$ cat src/rtl/fifo_write_arbiter.sv
// Packet-level round-robin arbiter feeding one shared FIFO write port.
// A granted requester owns the port until its tail flit is accepted.
module fifo_write_arbiter #(
  parameter int DATA_WIDTH = 32,
  parameter int NUM_REQ    = 4,
  parameter int CNT_WIDTH  = 16
) (
  input  logic                          clk,
  input  logic                          rst,
  input  logic [NUM_REQ-1:0]            req_valid,
  input  logic [NUM_REQ*DATA_WIDTH-1:0] req_data,
  input  logic [NUM_REQ-1:0]            req_last,
  output logic [NUM_REQ-1:0]            req_ready,
  input  logic                          fifo_full,
  output logic                          fifo_wr_en,
  output logic [DATA_WIDTH-1:0]         fifo_din,
  output logic [NUM_REQ-1:0]            grant,
  output logic                          busy,
  output logic [CNT_WIDTH-1:0]          pkt_count
);

  localparam int PTR_W = (NUM_REQ > 1) ? $clog2(NUM_REQ) : 1;

  if ((NUM_REQ < 2) || (NUM_REQ > 8) || ((NUM_REQ & (NUM_REQ - 1)) != 0)) begin : g_bad_num_req
    $error("fifo_write_arbiter: NUM_REQ must be a power of two in 2..8");
  end

  typedef enum logic {
    IDLE   = 1'b0,
    LOCKED = 1'b1
  } state_e;

  state_e                  state_q, state_d;
  logic [NUM_REQ-1:0]      grant_q, grant_d;
  logic [PTR_W-1:0]        rr_ptr_q, rr_ptr_d;
  logic [CNT_WIDTH-1:0]    pkt_count_q, pkt_count_d;

  logic                    win_found;
  logic [PTR_W-1:0]        win_idx;
  logic [PTR_W-1:0]        cand;
  logic [PTR_W-1:0]        owner_idx;
  logic [DATA_WIDTH-1:0]   din_sel;
  logic                    tail_xfer;

  // Pointer arithmetic wraps naturally because NUM_REQ is a power of two.
  always_comb begin
    win_found = 1'b0;
    win_idx   = '0;
    cand      = '0;
    for (int unsigned k = 0; k < NUM_REQ; k++) begin
      cand = rr_ptr_q + PTR_W'(k);
      if (!win_found && req_valid[cand]) begin
        win_found = 1'b1;
        win_idx   = cand;
      end
    end
  end

  always_comb begin
    owner_idx = '0;
    din_sel   = '0;
    for (int unsigned i = 0; i < NUM_REQ; i++) begin
      if (grant_q[i]) begin
        owner_idx = PTR_W'(i);
        din_sel   = req_data[i*DATA_WIDTH +: DATA_WIDTH];
      end
    end
  end

  always_comb begin
    busy       = (state_q == LOCKED);
    req_ready  = busy ? (grant_q & {NUM_REQ{~fifo_full}}) : '0;
    fifo_wr_en = req_valid[owner_idx] & req_ready[owner_idx];
    fifo_din   = busy ? din_sel : '0;
    tail_xfer  = fifo_wr_en & req_last[owner_idx];
    grant      = grant_q;
    pkt_count  = pkt_count_q;
  end

  always_comb begin
    state_d     = state_q;
    grant_d     = grant_q;
    rr_ptr_d    = rr_ptr_q;
    pkt_count_d = pkt_count_q;
    case (state_q)
      IDLE: begin
        if (win_found) begin
          state_d = LOCKED;
          grant_d = NUM_REQ'(1) << win_idx;
        end
      end
      LOCKED: begin
        if (tail_xfer) begin
          state_d     = IDLE;
          grant_d     = '0;
          rr_ptr_d    = owner_idx + PTR_W'(1);
          pkt_count_d = pkt_count_q + CNT_WIDTH'(1);
        end
      end
    endcase
  end

  always_ff @(posedge clk or posedge rst) begin
    if (rst) begin
      state_q     <= IDLE;
      grant_q     <= '0;
      rr_ptr_q    <= '0;
      pkt_count_q <= '0;
    end else begin
      state_q     <= state_d;
      grant_q     <= grant_d;
      rr_ptr_q    <= rr_ptr_d;
      pkt_count_q <= pkt_count_d;
    end
  end

endmodule

$ cat config.mk
export PLATFORM = asap7
export DESIGN_NAME = fifo_write_arbiter
export DESIGN_NICKNAME = d
export VERILOG_FILES = /design/src/rtl/fifo_write_arbiter.sv
export SDC_FILE = /design/constraint.sdc
export NUM_CORES = 1
export LEC_CHECK = 0
export BUFFER_PORTS_ARGS = -buffer_cell BUFx2_ASAP7_75t_R
export CORE_ASPECT_RATIO = 0.7
export CORE_MARGIN = 2
export CORE_UTILIZATION = 39
export CORNER = BC
export DETAILED_ROUTE_END_ITERATION = 8
export GPL_ROUTABILITY_DRIVEN = 1
export PLACE_DENSITY = 0.79
export SLEW_MARGIN = 0
export SYNTH_ARGS = -nofsm -noshare
export SYNTH_HDL_FRONTEND = slang
export SYNTH_SLANG_ARGS = --single-unit
$ cat constraint.sdc
# times in ps, capacitances in fF
create_clock -name clk -period 190 [get_ports clk]
set_input_delay 19 -clock clk [delete_from_list [all_inputs] [get_ports clk]]
set_output_delay 19 -clock clk [all_outputs]
set_load 2 [all_outputs]
==> impl_metrics.json, run 1 <==
{
  "outcome": "finished, violations left",
  "violations": "setup timing",
  "cp_slowest_cell": "DFFASRHQNx1",
  "grt_start_max_net_pins": 35,
  "crit_chain": "BUFx3, AND3x2, BUFx6f, AO21x1, AO221x1, OA211x2, BUFx2",
  "worstSkewPairLatency_ps": 40,
  "tightest_slew_ps": 145,
  "wl_m3_um": 615,
  "netlist_instances": 269,
  "place_ws_ps": -21.0,
  "fin_skew_ps": 1.79,
  "initial_core_util_pct": 40.4,
  "routabilityCongestion": 0.547,
  "nets": 659,
  "required_ps": 171,
  "layout_common_cells": "BUFx2, AO221x1, BUFx3, AO21x1, OA211x2",
  "vias": 4307,
  "cts_htree_levels": 1,
  "drt-total-wl_um": 1530,
  "fin_area_um2": 55.6,
  "rsz0062_at_grt": "true",
  "leakagePower_nw": 35.2,
  "antenna_left": 0,
  "numClockSinks": 23,
  "die_y_um": 11.8,
  "worst_setup_path_end_kind": "output pin",
  "yosysSeqAreaShare_pct": 25.8,
  "avgSynthCellArea_um2": 0.126,
  "drt-m2-wl_um": 451,
  "final_common_cell": "BUFx2",
  "cts-buffers-inserted": 3,
  "grt-ovfl-total": 0,
  "drt-vias-per-instance": 7.49,
  "dpl_cell_area_um2": 52.5,
  "row_count": 28,
  "path_clk_slew_ps": 18,
  "max_freq_mhz": 4130,
  "worstPathArrival_ps": 223,
  "area_delta_synth_final_pct": 64.3,
  "yosysWarningCount": 1,
  "setup_viol": 56,
  "cts_max_path_buffers": 2,
  "cpLargestDelayFamily": "compound AO/OA/AOI/OAI gates",
  "cap_violations": 0,
  "setup_ws_ps": -52.2,
  "layout-drive-gt1-share_pct": 62.2,
  "relSlewSlack_pct": 54.7,
  "hold_viol_final": 0,
  "wire_per_inst_um": 2.66,
  "m4_length_um": 238,
  "grt_pass1_vias": 3662,
  "max_stage_delay_ps": 45,
  "port_buffers": 196,
  "ys_seq_elements": 23,
  "fin_crit_sh_pct": 127,
  "power_density_nw_per_um2": 45300,
  "hpwlAfterDp_um": 1240,
  "netlist_area_um2": 33.8,
  "post-route-drc-count": 0,
  "critical_path_class": "reg -> out",
  "n_antenna_cell": 0,
  "vdd_ir_drop_max_uv": 18600,
  "drt_iter0_drc": 173,
  "gr-usage-all-layers_pct": 9.59,
  "synthDistinctLibCells": 29,
  "hold_buffers": 0,
  "core_area_um2": 83.7,
  "clockRootBuffer": "BUFx4",
  "hp-class": "in -> async",
  "crit_buf_inv": 3,
  "dr.pass1.iters": 4,
  "fin_util_pct": 66.4,
  "die_w_um": 15.1,
  "critPathLaunchType": "flop",
  "slew_viol_final": 0,
  "design.portCount": 197,
  "min_period_ps": 242,
  "worst-path-stages": 7,
  "fp.dieArea_um2": 178,
  "crit_fanout": 13,
  "reg2reg_depth": 8,
  "grt_pass1_wl_um": 2160,
  "cts_tree": "done"
}
metal layers:
| layer | up-vias | track usage [%] | share of wire [%] |
|---|---|---|---|
| M5 | 0 | 6.87 | 15 |
| M2 | 2141 | 20.2 | 30 |
| M7 | - | 0 | 0 |
| M1 | 1515 | - | - |
| M3 | 499 | 17.1 | 40 |
| M6 | 0 | 0 | 0 |
| M4 | 152 | 3.22 | 16 |
cell usage after synthesis:
master	instances	area, um2
TIEHIx1	1	0.0437
OAI21x1	2	0.233
AO21x1	35	3.06
INVx1	28	1.22
AO221x1	37	5.39
XNOR2x2	13	2.08
BUFx2	22	1.60
AND5x1	1	0.117
OR4x1	7	0.714
NAND2x1	2	0.175
OAI22x1	1	0.146
NOR2x1	8	0.700
NOR3x1	2	0.321
OR2x2	3	0.262
XNOR2x1	1	0.175
OA21x2	3	0.306
OR5x1	4	0.467
DFFASRHQNx1	23	8.72
INVx2	1	0.0583
OR3x2	1	0.102
AOI21x1	1	0.117
OA22x2	1	0.146
OA211x2	34	3.97
AND2x2	7	0.612
BUFx3	5	0.437
OR3x1	10	0.875
AND3x1	11	0.962
AOI221x1	3	0.612
AND4x1	2	0.204
cell families (layout without fill, tap and decap cells):
kind of cell / Yosys count / in the layout / share of synthesized area, %
buffers and inverters: 56 / 284 / 9.82
DFF: 23 / 23 / 25.8
other: 1 / 23 / 0.129
and+or+nand+nor: 58 / 58 / 16.3
xor gates and xnor gates: 14 / 14 / 6.68
AOI/OAI and AO/OA: 117 / 117 / 41.3
power by group:
| part | total [W] | internal (W) | switching (W) |
|---|---|---|---|
| Clock | 0.000130 | 0.0000734 | 0.0000565 |
| Combinational | 0.00216 | 0.00123 | 0.000925 |
| Sequential | 0.000233 | 0.000194 | 0.0000397 |
| Total | 0.00252 | 0.00150 | 0.00102 |
final timing paths:
check                              start             to  slack, ps
max                             grant[2]   fifo_din[13]        -52
max in group asynchronous            rst       grant[0]        155
max reg2reg                     grant[1]   pkt_count[3]        -30
min in group clk            req_valid[3]       grant[2]         15
min                                  rst   pkt_count[7]         11
min reg2reg                pkt_count[15]  pkt_count[15]         42
sequential cells by signal (all words and copies together) (netlist names):
| register | flops |
|---|---|
| pkt_count | 16 |
| grant | 4 |
| rr_ptr_q | 2 |
| busy | 1 |
worst register-to-register path, stage delays in order, from the launching register on:
cell and delay [ps]:
DFFASRHQNx1 54, BUFx3 20, BUFx3 13, AND2x2 14
AO21x1 14, AOI221x1 15, BUFx6f 20, OR5x1 37
XNOR2x2 21
cell type report:
class                   count  area (um2)
fillers                   432        28.1
multi-input cells         189        22.1
repair buffers            251        20.3
flip-flops and latches     23        8.72
well taps                  56        1.63
inverters                  29        1.34
tie cells                  23        1.01
clock buffers               4       0.539
stage by stage:
stage | instances | setup TNS, ps | power, W | hold slack [ps]
after floorplan | 291 | -237 | 0.00162 | 36.8
after global placement | 554 | -561 | 0.00218 | 41.7
after detailed placement | 554 | -730 | 0.00220 | 42.2
after CTS | 571 | -1923 | 0.00247 | 12.5
after global routing | 575 | -2358 | 0.00260 | 13.9
final | 575 | -2114 | 0.00252 | 10.7
repair_timing:
item | CTS | global route
gates resized for setup | 31 | 9
setup endpoints to repair | 59 | 58
setup buffers | 8 | 4
pin swaps | 10 | 9
gates cloned | 5 | 0
Power figures use the tool's default switching activity.
==> run 2: changes to the inputs <==
--- a/config.mk
+++ b/config.mk
@@ -10,6 +10,7 @@
 export CORE_MARGIN = 2
 export CORE_UTILIZATION = 39
 export CORNER = BC
+export CTS_CLUSTER_SIZE = 12
 export DETAILED_ROUTE_END_ITERATION = 8
 export GPL_ROUTABILITY_DRIVEN = 1
 export PLACE_DENSITY = 0.79
==> constraint.sdc (replaced) <==
# times in ps, capacitances in fF
create_clock -name clk -period 190 [get_ports clk]
set_input_delay 9.5 -clock clk [delete_from_list [all_inputs] [get_ports clk]]
set_output_delay 9.5 -clock clk [all_outputs]
set_load 2 [all_outputs]
==> impl_metrics.json, run 2 (synthesized netlist as in run 1, its figures left out) <==
{
  "crit_buf_inv": 3,
  "final_common_cell": "BUFx2",
  "hp-class": "in -> async",
  "worstPathArrival_ps": 223,
  "vdd_ir_drop_max_uv": 19300,
  "leakagePower_nw": 34.5,
  "crit_chain": "BUFx3, AND3x2, BUFx6f, AO21x1, AO221x1, OA211x2, BUFx2",
  "drt-total-wl_um": 1530,
  "cap_violations": 0,
  "die_w_um": 15.1,
  "worstSkewPairLatency_ps": 40,
  "grt_pass1_vias": 3776,
  "worst_setup_path_end_kind": "output pin",
  "fillers": 442,
  "cts-buffers-inserted": 3,
  "multi_input_area_um2": 22.2,
  "outcome": "finished, violations left",
  "vias": 4287,
  "max_freq_mhz": 4310,
  "routabilityCongestion": 0.561,
  "seq_area_um2": 8.72,
  "core_area_um2": 83.7,
  "setup_viol": 56,
  "drt_iter0_drc": 201,
  "design.portCount": 197,
  "fin_cells": 571,
  "slew_viol_final": 0,
  "grt-ovfl-total": 0,
  "path_clk_slew_ps": 19,
  "fp.dieArea_um2": 178,
  "setup_ws_ps": -42.0,
  "fin_crit_sh_pct": 122,
  "cpLargestDelayFamily": "compound AO/OA/AOI/OAI gates",
  "critPathLaunchType": "flop",
  "drt-vias-per-instance": 7.51,
  "row_count": 28,
  "hold_viol_final": 0,
  "dp.cells": 550,
  "initial_core_util_pct": 40.4,
  "die_y_um": 11.8,
  "hpwlAfterDp_um": 1240,
  "dpl_cell_area_um2": 52.2,
  "grt_pass1_wl_um": 2160,
  "cts_htree_levels": 1,
  "dr.pass1.iters": 4,
  "gr-usage-all-layers_pct": 9.53,
  "antenna_left": 0,
  "area_delta_synth_final_pct": 62.3,
  "violations": "setup timing",
  "cts_max_path_buffers": 2,
  "fin_tns_setup_ps": -1852,
  "max_stage_delay_ps": 48,
  "fin_skew_ps": 2.66,
  "cts_tree": "done",
  "wire_per_inst_um": 2.68,
  "cp_slowest_cell": "DFFASRHQNx1",
  "numClockSinks": 23,
  "required_ps": 181,
  "largest_register_ffs": 16,
  "layout-drive-gt1-share_pct": 62.1,
  "fin_area_um2": 54.9,
  "critical_path_class": "reg -> out",
  "grt_start_max_net_pins": 35,
  "hold_ws_ps": 3.55,
  "clockRootBuffer": "BUFx4",
  "layout_common_cells": "BUFx2, AO221x1, BUFx3, AO21x1, OA211x2",
  "crit_fanout": 13,
  "rsz0062_at_grt": "true",
  "n_antenna_cell": 0,
  "nets": 655,
  "relSlewSlack_pct": 55.7,
  "power_density_nw_per_um2": 44700,
  "port_buffers": 196,
  "min_period_ps": 232,
  "place_ws_ps": -18.1,
  "post-route-drc-count": 0,
  "tightest_slew_ps": 142
}
run 2: area by class of cell:
cell class,count,area share (%)
Clock buffer,4,0.690
Inverter,29,2.44
Multi-Input combinational cell,189,40.3
Sequential cell,23,15.9
Tap cell,56,2.97
Tie cell,23,1.83
Timing Repair Buffer,247,35.9
run 2: worst reg2reg max path: stages (launching register included):
cell and delay (ps):
DFFASRHQNx1 47, BUFx3 19, BUFx6f 13, NAND2x1 5, OA211x2 24, OR3x2 30
BUFx6f 17, OR5x1 34, XNOR2x2 21
run 2: report_power, final:
part,internal [W],switching (W)
logic,0.00120,0.000923
clock network,0.0000449,0.0000551
registers,0.000194,0.0000370
run 2: worst paths after layout:
check	cells past startpoint	slack (ps)	end	startpoint
worst max-delay path	7	-42	fifo_din[28]	grant[1]
worst min-delay path	2	4	pkt_count[8]	rst
worst max register to register	8	-33	pkt_count[3]	grant[1]
worst min register to register	2	42	pkt_count[15]	pkt_count[15]
max in group asynchronous	2	166	grant[2]	rst
min in group clk	4	6	grant[2]	req_valid[3]
run 2: what timing repair did:
item                       in CTS  in global routing
pin swaps                       9                 12
gates resized for setup        23                  3
gates cloned                    3                  1
setup endpoints to repair      55                 57
hold buffers                    0                  0
setup buffers                  12                  1
run 2: through the flow:
step                      power, W  util (%)
after CTS                  0.00243      65.3
after floorplan            0.00162         -
after global placement     0.00217      62.3
final                      0.00245      65.6
after global routing       0.00254      65.6
after detailed placement   0.00218      62.3
run 2: per-layer routing:
layer | GRT usage (%) | vias to the layer above | wire length (um)
M1 | - | 1508 | -
M2 | 19.0 | 2151 | 450
M3 | 16.7 | 471 | 607
M4 | 4.36 | 157 | 231
M5 | 7.22 | 0 | 239
M6 | 0 | 0 | 0
M7 | 0 | - | 0
